===== config.mk =====
export PLATFORM = asap7
export DESIGN_NAME = vram_arbiter
export DESIGN_NICKNAME = d
export VERILOG_FILES = /design/src/rtl/vram_arbiter_pkg.sv /design/src/rtl/vram_arbiter.sv
export SDC_FILE = /design/constraint.sdc
export NUM_CORES = 1
export LEC_CHECK = 0
export BUFFER_PORTS_ARGS = -buffer_cell BUFx2_ASAP7_75t_R
export CAP_MARGIN = 20
export CORE_AREA = 1 1 15.9 8.7
export CORNER = BC
export CTS_CLUSTER_SIZE = 20
export DETAILED_ROUTE_END_ITERATION = 7
export DIE_AREA = 0 0 16.9 9.7
export GPL_ROUTABILITY_DRIVEN = 0
export GPL_TIMING_DRIVEN = 1
export PLACE_DENSITY = 0.74
export RECOVER_POWER = 100
export SLEW_MARGIN = 15
export SYNTH_ARGS = -nofsm -noshare
export SYNTH_HDL_FRONTEND = slang
export SYNTH_SLANG_ARGS = --single-unit

===== constraint.sdc =====
# times in ps, capacitances in fF
create_clock -name clk -period 158 [get_ports clk]
set_input_delay 23.7 -clock clk [delete_from_list [all_inputs] [get_ports clk]]
set_output_delay 23.7 -clock clk [all_outputs]
set_load 5 [all_outputs]

===== src/rtl/vram_arbiter_pkg.sv =====
`default_nettype none
// ============================================================================
// Module      : vram_arbiter_pkg
// Description : Shared constants and state encoding for the VRAM arbiter.
//               VRAM_BASE / VRAM_END bound the CPU address window that the
//               arbiter's mem_busy applies to. The arbiter state machine
//               uses the 2-bit encoding below.
// Revision    : 1.0 - initial release
// ============================================================================
package vram_arbiter_pkg;

    localparam logic [15:0] VRAM_BASE = 16'h4000;
    localparam logic [15:0] VRAM_END  = 16'h5fff;

    typedef logic [1:0] arb_state_t;

    localparam arb_state_t c_ST_IDLE       = 2'd0;
    localparam arb_state_t c_ST_DISP_ISSUE = 2'd1;
    localparam arb_state_t c_ST_DISP_DATA  = 2'd2;
    localparam arb_state_t c_ST_GAP        = 2'd3;

    // True when a CPU byte address falls inside the VRAM window.
    function automatic logic in_vram_window(input logic [15:0] cpu_byte_addr);
        return (cpu_byte_addr >= VRAM_BASE) && (cpu_byte_addr <= VRAM_END);
    endfunction

endpackage
`default_nettype wire


===== src/rtl/vram_arbiter.sv =====
`default_nettype none
// ============================================================================
// Module      : vram_arbiter
// Description : Shares the single-port VRAM (1-cycle registered read) between
//               the CPU and the display scanout engine. The display has strict
//               priority; after each display access the CPU owns the RAM for at
//               least CPU_GAP cycles.
// Ports       : clk, reset (async, active-low)
//               cpu_en/cpu_we/cpu_addr/cpu_wdata -> CPU request
//               cpu_rdata                        <- last CPU read result
//               mem_busy                         <- CPU must not access VRAM
//               disp_req/disp_addr               -> display fetch request
//               disp_rdata/disp_valid            <- display fetch result
//               disp_overrun                     <- sticky request overrun
//               ram_addr/ram_we/ram_wdata        -> VRAM macro
//               ram_rdata                        <- VRAM read data
// Revision    : 1.0 - initial release
// ============================================================================
module vram_arbiter
    import vram_arbiter_pkg::*;
#(
    parameter int ADDR_W  = 13,
    parameter int DATA_W  = 16,
    parameter int CPU_GAP = 2
) (
    input  logic              clk,
    input  logic              reset,
    input  logic              cpu_en,
    input  logic              cpu_we,
    input  logic [ADDR_W-1:0] cpu_addr,
    input  logic [DATA_W-1:0] cpu_wdata,
    output logic [DATA_W-1:0] cpu_rdata,
    output logic              mem_busy,
    input  logic              disp_req,
    input  logic [ADDR_W-1:0] disp_addr,
    output logic [DATA_W-1:0] disp_rdata,
    output logic              disp_valid,
    output logic              disp_overrun,
    output logic [ADDR_W-1:0] ram_addr,
    output logic              ram_we,
    output logic [DATA_W-1:0] ram_wdata,
    input  logic [DATA_W-1:0] ram_rdata
);

    localparam int c_CNT_W = (CPU_GAP < 2) ? 1 : $clog2(CPU_GAP + 1);
    localparam logic [c_CNT_W-1:0] c_GAP_LOAD = c_CNT_W'(CPU_GAP);
    localparam logic [c_CNT_W-1:0] c_GAP_ONE  = c_CNT_W'(1);

    arb_state_t          r_state;
    arb_state_t          w_next_state;
    logic [c_CNT_W-1:0]  r_gap_cnt;
    logic                r_pend_v;
    logic [ADDR_W-1:0]   r_pend_addr;
    logic [ADDR_W-1:0]   r_issue_addr;
    logic                r_mem_busy;
    logic                r_cpu_inflight;
    logic [DATA_W-1:0]   r_cpu_rdata;
    logic [DATA_W-1:0]   r_disp_rdata;
    logic                r_disp_valid;
    logic                r_disp_overrun;
    logic                w_enter_issue;
    logic                w_cpu_acc;

    // ------------------------------------------------------------------------
    // Next-state logic
    // ------------------------------------------------------------------------
    always_comb begin
        w_next_state = r_state;
        case (r_state)
            c_ST_IDLE:       if (r_pend_v || disp_req) w_next_state = c_ST_DISP_ISSUE;
            c_ST_DISP_ISSUE: w_next_state = c_ST_DISP_DATA;
            c_ST_DISP_DATA:  w_next_state = c_ST_GAP;
            c_ST_GAP:        if (r_gap_cnt <= c_GAP_ONE) w_next_state = c_ST_IDLE;
            default:         w_next_state = c_ST_IDLE;
        endcase
    end

    assign w_enter_issue = (r_state == c_ST_IDLE) && (r_pend_v || disp_req);

    // mem_busy is registered, so a low value guarantees the arbiter is not in
    // a display state this cycle and the CPU can drive the RAM directly.
    assign w_cpu_acc = cpu_en && !r_mem_busy;

    // ------------------------------------------------------------------------
    // RAM port mux
    // ------------------------------------------------------------------------
    always_comb begin
        ram_addr  = '0;
        ram_we    = 1'b0;
        ram_wdata = '0;
        if (r_state == c_ST_DISP_ISSUE) begin
            ram_addr = r_issue_addr;
        end else if (w_cpu_acc) begin
            ram_addr  = cpu_addr;
            ram_we    = cpu_we;
            ram_wdata = cpu_wdata;
        end
    end

    // ------------------------------------------------------------------------
    // State machine, GAP counter and pending slot
    // ------------------------------------------------------------------------
    always_ff @(posedge clk or negedge reset) begin
        if (!reset) begin
            r_state        <= c_ST_IDLE;
            r_gap_cnt      <= '0;
            r_mem_busy     <= 1'b0;
            r_pend_v       <= 1'b0;
            r_pend_addr    <= '0;
            r_issue_addr   <= '0;
            r_disp_overrun <= 1'b0;
        end else begin
            r_state    <= w_next_state;
            r_mem_busy <= (w_next_state == c_ST_DISP_ISSUE) ||
                          (w_next_state == c_ST_DISP_DATA);

            if (r_state == c_ST_DISP_DATA) begin
                r_gap_cnt <= c_GAP_LOAD;
            end else if (r_state == c_ST_GAP) begin
                r_gap_cnt <= r_gap_cnt - c_GAP_ONE;
            end

            // The address being issued is latched separately so that a request
            // arriving in the same cycle the slot drains can refill the slot.
            if (w_enter_issue) begin
                r_issue_addr <= r_pend_v ? r_pend_addr : disp_addr;
                r_pend_v     <= r_pend_v && disp_req;
                if (r_pend_v && disp_req) begin
                    r_pend_addr <= disp_addr;
                end
            end else if (disp_req) begin
                if (r_pend_v) begin
                    r_disp_overrun <= 1'b1;
                end else begin
                    r_pend_v    <= 1'b1;
                    r_pend_addr <= disp_addr;
                end
            end
        end
    end

    // ------------------------------------------------------------------------
    // Read data return paths
    // ------------------------------------------------------------------------
    always_ff @(posedge clk or negedge reset) begin
        if (!reset) begin
            r_cpu_inflight <= 1'b0;
            r_cpu_rdata    <= '0;
            r_disp_rdata   <= '0;
            r_disp_valid   <= 1'b0;
        end else begin
            // CPU read data returns one cycle after acceptance regardless of
            // what the state machine has moved on to.
            r_cpu_inflight <= w_cpu_acc && !cpu_we;
            if (r_cpu_inflight) begin
                r_cpu_rdata <= ram_rdata;
            end

            r_disp_valid <= (r_state == c_ST_DISP_DATA);
            if (r_state == c_ST_DISP_DATA) begin
                r_disp_rdata <= ram_rdata;
            end
        end
    end

    assign mem_busy     = r_mem_busy;
    assign cpu_rdata    = r_cpu_rdata;
    assign disp_rdata   = r_disp_rdata;
    assign disp_valid   = r_disp_valid;
    assign disp_overrun = r_disp_overrun;

endmodule
`default_nettype wire


==> results of run 1 <==
[path summary, 6_finish.rpt]
| check | start | end | depth (start not counted) | slack (ps) |
|---|---|---|---|---|
| min in group asynchronous | reset | cpu_rdata[11] | 3 | 9 |
| worst min-delay path | ram_rdata[3] | cpu_rdata[3] | 3 | 2 |
| worst min register to register | disp_overrun | disp_overrun | 1 | 38 |
| worst max register to register | r_state[1] | r_issue_addr[7] | 9 | -45 |
| max in group asynchronous | reset | r_issue_addr[8] | 3 | 119 |
| worst max-delay path | r_state[0] | ram_addr[12] | 6 | -61 |
[kinds of logic after synthesis]
| logic type | share of synthesized area (%) |
|---|---|
| AOI/OAI and AO/OA | 18.02 |
| xor gates and xnor gates | 0.3597 |
| adders and majority gates | 0.2698 |
| buffers and inverters | 10.25 |
| DFF | 52.22 |
| other | 0.08993 |
| and+or+nand+nor | 18.79 |
[flip-flops by register name, indices dropped and copies added (netlist names)]
signal and count:
cpu_rdata 16, disp_rdata 16, r_issue_addr 13, r_pend_addr 13
r_gap_cnt 2, r_state 2, disp_overrun 1, disp_valid 1
mem_busy 1, r_cpu_inflight 1, r_pend_v 1
[per-layer routing]
layer  up-vias  wire length, µm
M7           -                0
M6           0                0
M5           0               49
M4          66              178
M3         344              547
M2        2254              502
M1        1556                -
[Yosys cell counts (2+ instances only)]
master	instances
DFFASRHQNx1	67
BUFx2	7
AO21x1	50
OR2x2	13
NOR2x1	16
BUFx3	6
AO21x2	10
BUFx6f	2
NAND2x2	2
AND2x2	46
OA21x2	17
INVx1	67
AND3x1	14
INVx2	2
BUFx4f	3
NAND2x1	6
AO32x1	13
[worst register-to-register path, stage by stage (launching register included)]
cell	delay (ps)
DFFASRHQNx1	50
BUFx3	19
BUFx6f	14
BUFx6f	15
BUFx6f	14
NAND2x2	7
AO21x2	22
BUFx6f	18
OR2x2	15
OA21x2	15
[placed cells by master, fill, tap and decap left out]
cell type	Yosys	layout
AND2x2	46	43
AND2x4	1	7
AND2x6	1	1
AND3x1	14	13
AND3x4	0	1
AO21x1	50	50
AO21x2	10	10
AO32x2	0	13
AOI21x1	1	1
BUFx12	0	1
BUFx12f	0	2
BUFx2	7	141
BUFx3	6	19
BUFx4	0	9
BUFx6f	2	39
BUFx8	0	2
DFFASRHQNx1	67	67
INVx1	67	65
INVx2	2	2
INVx3	0	2
INVx4	0	2
INVx8	1	2
MAJx2	1	1
NAND2x1	6	3
NAND2x2	2	5
NOR2x1	16	9
NOR2x2	0	7
OA21x2	17	17
OR2x2	13	13
OR3x1	1	1
OR3x4	1	1
TIEHIx1	1	67
XNOR2x1	1	1
[repair_timing]
item	CTS	global route
cloned	3	5
setup buffers	2	5
pin swaps	9	20
endpoints found under the hold margin	59	13
hold buffers	31	10
resized for setup	96	30
setup endpoints to repair	77	79
[through the flow]
stage / utilization (%) / setup slack (ps) / area, µm² / hold WS [ps]
finish: 64.94 / -60.62 / 72.90 / 2.487
global route: 64.94 / -67.05 / 72.90 / 0.0008951
CTS: 62.31 / -61.26 / 69.95 / 0.07912
detailed placement: 56.29 / -18.49 / 63.19 / 33.90
global placement: 56.29 / -15.73 / 63.19 / 33.49
floorplan: - / -22.70 / 51.89 / 6.797
[power by group through the flow]
stage               Combinational [mW]  Sequential (mW)  Clock [mW]
floorplan                         1.53             1.19           0
global placement                  1.96             1.19           0
detailed placement                1.97             1.19           0
CTS                               2.17             1.18       0.491
global route                      2.44             1.20       0.510
finish                            2.36             1.19       0.484
[layout make-up]
type                            count  share of cell area [%]
Multi-Input combinational cell    197                   27.04
Clock inverter                      3                  0.3200
Tap cell                           56                   2.240
Sequential cell                    67                   34.84
Inverter                           70                   4.580
Timing Repair Buffer              200                   24.80
Clock buffer                       13                   2.160
Tie cell                           67                   4.020
==> out/qor.yml, run 1 <==
status: "complete, but fails checks"
violations: "setup timing"
maxSlewHeadroom_pct: 70.62
die_y_um: 9.700
slowest_stage: "DFFASRHQNx1"
nNetsFinal: 675
cts_buffers: 9
synth_largest_area_cell: "DFFASRHQNx1"
grt_pass1_wl_um: 1858
grt_max_degree: 33
start_util_pct: 43.32
clkPwrFrac_pct: 12.0
wl_per_cell_um: 1.899
required_ps: 134
first_global_vias: 3782
cp_num_buf_inv: 3
top_usage_layer: "M2"
p_comb_share_pct: 58.5
ys_seq_area_share_pct: 52.22
post-route-drc-count: 0
setup_slack_ps: -60.62
intPower_mw: 2.467
row_count: 28
arrival_ps: 195
final_cells: 673
finalMaxSlewViolations: 0
synth_cells: 351
cts_tree: "built"
htree_levels: 3
drt_iter0_drc: 94
synth_cell_type_count: 27
ys_seq_elements: 67
clock-sinks: 67
grt-ovfl-total: 0
use_m2_pct: 21.15
tns_ps: -2965
synthFlopType: "DFFASRHQNx1"
period_share_pct: 138.4
multi_input_area_um2: 19.71
diodes: 0
vias: 4220
core_um2: 112.3
dr.pass1.iters: 3
hold_class: "input port to flip-flop"
fmax_ghz: 4.574
max-vdd-ir-drop_mv: 13.61
clock_skew_ps: 2.616
wl_um: 1278
pwr-share-seq_pct: 29.4
placed_cells: 602
drive_gt1_share_pct: 55.11
crit_type: "flip-flop to primary output"
yosys-top-cells-area: "DFFASRHQNx1, AO21x1, AND2x2"
cp_top_family: "flip-flops"
cts_max_path_buffers: 2
worst_setup_path_end_kind: "primary output"
setup_viol_count_final: 76
min_period_ps: 218.6
async_flop_share_pct: 100.0
vias_per_cell: 6.270
root_buffer: "BUFx4"
portBuffers: 127
cap_violations: 0
tightest_slew_ps: 94.01
num-fill-cells: 591
swShare_pct: 38.74
leakagePower_nw: 41.29
synthToLayoutAreaGrowth_pct: 49.88
grt_usage_pct: 8.831
cp_common_cell: "BUFx6f"
synth_top_area_share_pct: 52.22
dieArea_um2: 163.9
rsz0062_at_grt: "true"
cts.clk_slew.worst_paths_ps: 16
path_cells: "INVx2, NAND2x2, AND3x4, BUFx6f, AO32x2, BUFx6f"
switchingPower_mw: 1.560
max_stage_delay_ps: 47
hold_violations: 0
power_mw: 4.027
die_x_um: 16.90
grt_use_m4_pct: 3.913
insertion_delay_ps: 46
ant_nets: 0
avgSynthCellArea_um2: 0.1386
io_pins: 128
syn-cell-area_um2: 48.64
grtUsagem3_pct: 15.76
crit_fanout: 5
seqCellArea_um2: 25.40
hpwl_um: 856.4
power.density_nw_per_um2: 55240
startpoint_type: "flip-flop"
yosys_warnings: 1
No activity file was read; power rests on OpenSTA's default activity.
==> run 2, diff against run 1 <==
clock period = 180 ps   (was 158 ps; I/O delays follow)
==> out/qor.yml, run 2 (synthesis gave the netlist of run 1 again) <==
dr.pass1.iters: 4
crit_type: "flip-flop to primary output"
crit_fanout: 8
insertion_delay_ps: 46
cp_common_cell: "BUFx6f"
final_cells: 651
wl_m3_um: 509
ant_nets: 0
fmax_ghz: 4.534
row_count: 28
setup_slack_ps: -40.54
maxSlewHeadroom_pct: 70.51
num-fill-cells: 589
dieArea_um2: 163.9
cts_buffers: 9
portBuffers: 127
start_util_pct: 43.32
dp_slack_ps: 0.03367
grt_max_degree: 33
m2_length_um: 506
setup_viol_count_final: 76
max-vdd-ir-drop_mv: 12.97
die_x_um: 16.90
vias: 4053
status: "complete, but fails checks"
placed_cells: 600
min_period_ps: 220.5
fin_util_pct: 62.29
arrival_ps: 194
tightest_slew_ps: 94.37
nNetsFinal: 653
finalMaxSlewViolations: 0
root_buffer: "BUFx4"
violations: "setup timing"
rrSetupSlack_ps: -21
seqCellArea_um2: 25.40
grt-ovfl-total: 0
leakagePower_nw: 38.43
wl_per_cell_um: 1.897
wl_um: 1235
first_global_vias: 3790
required_ps: 153
diodes: 0
worst_setup_path_end_kind: "primary output"
drive_gt1_share_pct: 51.93
multi_input_area_um2: 19.04
startpoint_type: "flip-flop"
io_pins: 128
hold_class: "input port to flip-flop"
final_cell_mix: "BUFx2, DFFASRHQNx1, TIEHIx1, INVx1, AO21x1"
hpwl_um: 872.7
worst_r2r_path_depth: 8
path_cells: "INVx2, NAND2x2, AND3x4, BUFx6f, AO32x2, BUFx6f"
hold_violations: 0
vias_per_cell: 6.226
clock-sinks: 67
period_share_pct: 122.5
post-route-drc-count: 0
clock_skew_ps: 2.358
drt_iter0_drc: 70
grt_pass1_wl_um: 1861
final_common_cell: "BUFx2"
core_um2: 112.3
die_y_um: 9.700
cts.clk_slew.worst_paths_ps: 18
htree_levels: 3
dr_wl_m4_um: 175
rsz0062_at_grt: "true"
slowest_stage: "DFFASRHQNx1"
grt_usage_pct: 8.833
cts_tree: "built"
power.density_nw_per_um2: 48540
cap_violations: 0
holdPathStages: 3
max_stage_delay_ps: 47
tns_ps: -1698
cts_max_path_buffers: 2
synthToLayoutAreaGrowth_pct: 43.76
[run 2: cell types whose count changed in the layout (fill, tap and decap cells not counted), moves of 2 or more]
cell    delta
AND2x4     -2
NOR2x2     -7
BUFx6f     -6
BUFx2     -15
NOR2x1     +7
[run 2: critical path: cells and delay by family, from the launching register on]
family | cells | cell delay (ps)
DFF | 1 | 47
buffers and inverters | 3 | 42
and+or+nand+nor | 2 | 29
AOI/OAI and AO/OA | 1 | 27
[run 2: worst paths after layout]
kind | end | startpoint
worst min register to register | disp_overrun | disp_overrun
worst max-delay path | ram_addr[0] | r_state[0]
worst max register to register | r_issue_addr[1] | r_state[1]
max in group asynchronous | r_pend_addr[10] | reset
min in group asynchronous | r_gap_cnt[0] | reset
worst min-delay path | r_pend_addr[4] | disp_addr[4]
[run 2: final cells by class]
class                   instances  share of cell area (%)
clock inverters                 5                  0.6047
multi-input cells             196                   27.23
repair buffers                179                   22.81
inverters                      70                   4.608
clock buffers                  11                   1.897
tie cells                      67                   4.191
flip-flops and latches         67                   36.32
well taps                      56                   2.335
[run 2: what timing repair did]
item                                    CTS  global route
endpoints found under the setup margin   43            73
resized for setup                        94            13
cloned                                    2             2
endpoints found under the hold margin    49             1
pin swaps                                 6            11
setup buffers                             6             5
hold buffers                             22             1
[run 2: through the flow]
step	total power, mW	hold slack (ps)	instance area, µm²
2_1_floorplan	2.388	10.10	51.77
3_3_place_gp	2.737	36.47	62.65
3_5_place_dp	2.754	37.49	62.65
4_1_cts	3.333	0.5276	68.91
5_1_grt	3.494	0.07742	69.93
6_report	3.394	2.867	69.93
[run 2: power breakdown]
group          internal [mW]  switching [mW]  total, mW  leakage [nW]
registers              0.915           0.122       1.04          7.82
clock network          0.198           0.214      0.412          1.38
logic                  0.950           0.995       1.94          29.2
total                   2.06            1.33       3.39          38.4
[run 2: layer usage]
layer | vias to the layer above | track usage (%) | part of all wire (%)
M5 | 2 | 2.569 | 3.5
M3 | 319 | 15.11 | 41
M4 | 64 | 4.057 | 14
M2 | 2156 | 22.08 | 41
M6 | 0 | 0 | 0
M7 | - | 0 | 0
M1 | 1512 | - | -
==> run 3, diff against run 2 <==
CAP_MARGIN = not set   (was 20)
CORE_AREA = 2 2 16.9 9.7   (was 1 1 15.9 8.7)
DIE_AREA = 0 0 18.9 11.7   (was 0 0 16.9 9.7)
SETUP_SLACK_MARGIN = 50.0   (was not set)
==> out/qor.yml, run 3 (synthesis gave the netlist of run 1 again) <==
status: "complete, but fails checks"
violations: "setup timing"
drive_gt1_share_pct: 56.43
wl_m3_um: 649
dpl_cell_area_um2: 63.28
cts_tree: "built"
cts.clk_slew.worst_paths_ps: 17
dr.pass1.iters: 3
post-route-drc-count: 0
final_common_cell: "BUFx2"
diodes: 0
crit_fanout: 5
worst_setup_path_end_kind: "primary output"
cts_max_path_buffers: 2
root_buffer: "BUFx4"
die_y_um: 11.70
drt_iter0_drc: 57
cp_top_family: "flip-flops"
finalMaxSlewViolations: 0
start_util_pct: 45.09
m2_length_um: 414
path_cells: "INVx2, NAND2x2, AND3x4, BUFx6f, AO32x2, BUFx6f"
portBuffers: 127
synthToLayoutAreaGrowth_pct: 51.44
wl_per_cell_um: 1.916
clock-sinks: 67
arrival_ps: 193
rsz0062_at_grt: "true"
clock_skew_ps: 2.982
setup_slack_ps: -40.29
dieArea_um2: 221.1
grt-ovfl-total: 0
vias: 4011
final_cell_mix: "BUFx2, INVx1, DFFASRHQNx1, TIEHIx1, AO21x1"
placed_cells: 596
insertion_delay_ps: 47
hpwl_um: 938.2
setup_viol_count_final: 74
cp_common_cell: "BUFx6f"
cts_buffers: 9
min_period_ps: 220.3
maxSlewHeadroom_pct: 55.12
period_share_pct: 122.4
wl_um: 1295
ant_nets: 0
fmax_ghz: 4.540
startpoint_type: "flip-flop"
final_cells: 676
nNetsFinal: 680
max_stage_delay_ps: 46
required_ps: 153
grt_pass1_wl_um: 2029
htree_levels: 3
dr_wl_m4_um: 98
power.density_nw_per_um2: 49570
io_pins: 128
slowest_stage: "DFFASRHQNx1"
cp_num_buf_inv: 3
die_x_um: 18.90
grt_max_degree: 40
cap_violations: 0
tightest_slew_ps: 143.6
leakagePower_nw: 42.18
first_global_vias: 3929
design_area_um2: 73.66
vias_per_cell: 5.933
grt_usage_pct: 7.201
hold_class: "input port to flip-flop"
hold_violations: 0
max-vdd-ir-drop_mv: 14.31
core_um2: 107.9
row_count: 27
crit_type: "flip-flop to primary output"
-- run 3: changes by cell type in the layout (fill, tap and decap cells not counted), sizes merged --
cell   previous run  this run
AND2             50        51
NAND2             8         9
BUF             190       215
-- run 3: final cells by class --
cell class / instances / area [µm²]
sequential: 67 / 25.40
inverter: 70 / 3.193
clock inverter: 5 / 0.4082
clock buffer: 11 / 1.385
timing repair buffer: 204 / 18.47
multi-input combinational: 198 / 20.30
tie: 67 / 2.931
fill: 588 / 34.20
tap: 54 / 1.575
-- run 3: path summary, 6_finish.rpt --
check | start | to | slack [ps] | depth (start not counted)
worst min register to register | r_gap_cnt[1] | r_state[1] | 44 | 1
worst max register to register | r_state[1] | r_pend_addr[1] | -27 | 8
worst max-delay path | r_state[0] | ram_addr[8] | -40 | 6
worst min-delay path | disp_addr[1] | r_pend_addr[1] | 2 | 3
min in group asynchronous | reset | r_pend_addr[6] | 7 | 3
max in group asynchronous | reset | r_state[0] | 122 | 3
-- run 3: through the flow --
step / TNS [ps] / hold slack (ps) / setup slack (ps) / util, % / power, mW
final: -1714 / 2.393 / -40.29 / 68.29 / 3.652
after global routing: -2117 / 0.5997 / -47.53 / 68.29 / 3.772
after detailed placement: 0 / 32.95 / 2.771 / 58.66 / 2.829
after floorplan: -71.25 / 10.10 / -3.998 / - / 2.500
after global placement: 0 / 32.86 / 5.140 / 58.66 / 2.806
after CTS: -1430 / 0.2171 / -40.61 / 67.80 / 3.661
-- run 3: repair_timing --
item,CTS,global route
cloned,8,0
endpoints found under the setup margin,131,115
endpoints found under the hold margin,46,0
hold buffers,21,0
setup buffers,24,11
pin swaps,31,10
resized for setup,148,10
-- run 3: routing by layer --
layer  global-route usage (%)  up-vias
M2                      12.80     2074
M5                      4.263        2
M4                      2.515      114
M7                          0        -
M1                          -     1568
M6                          0        0
M3                      15.61      253
-- run 3: worst register-to-register path, stage by stage, from the launching register on --
cell	delay, ps
DFFASRHQNx1	51
BUFx3	22
BUFx6f	13
BUFx6f	11
AND2x2	18
XNOR2x1	25
BUFx3	24
AND3x1	19
AO21x1	12
-- run 3: report_power, final --
group          total [mW]  switching [mW]  internal [mW]
Sequential           1.03           0.116          0.916
Combinational        2.20            1.08           1.11
Clock               0.425           0.215          0.209
Total                3.65            1.41           2.24
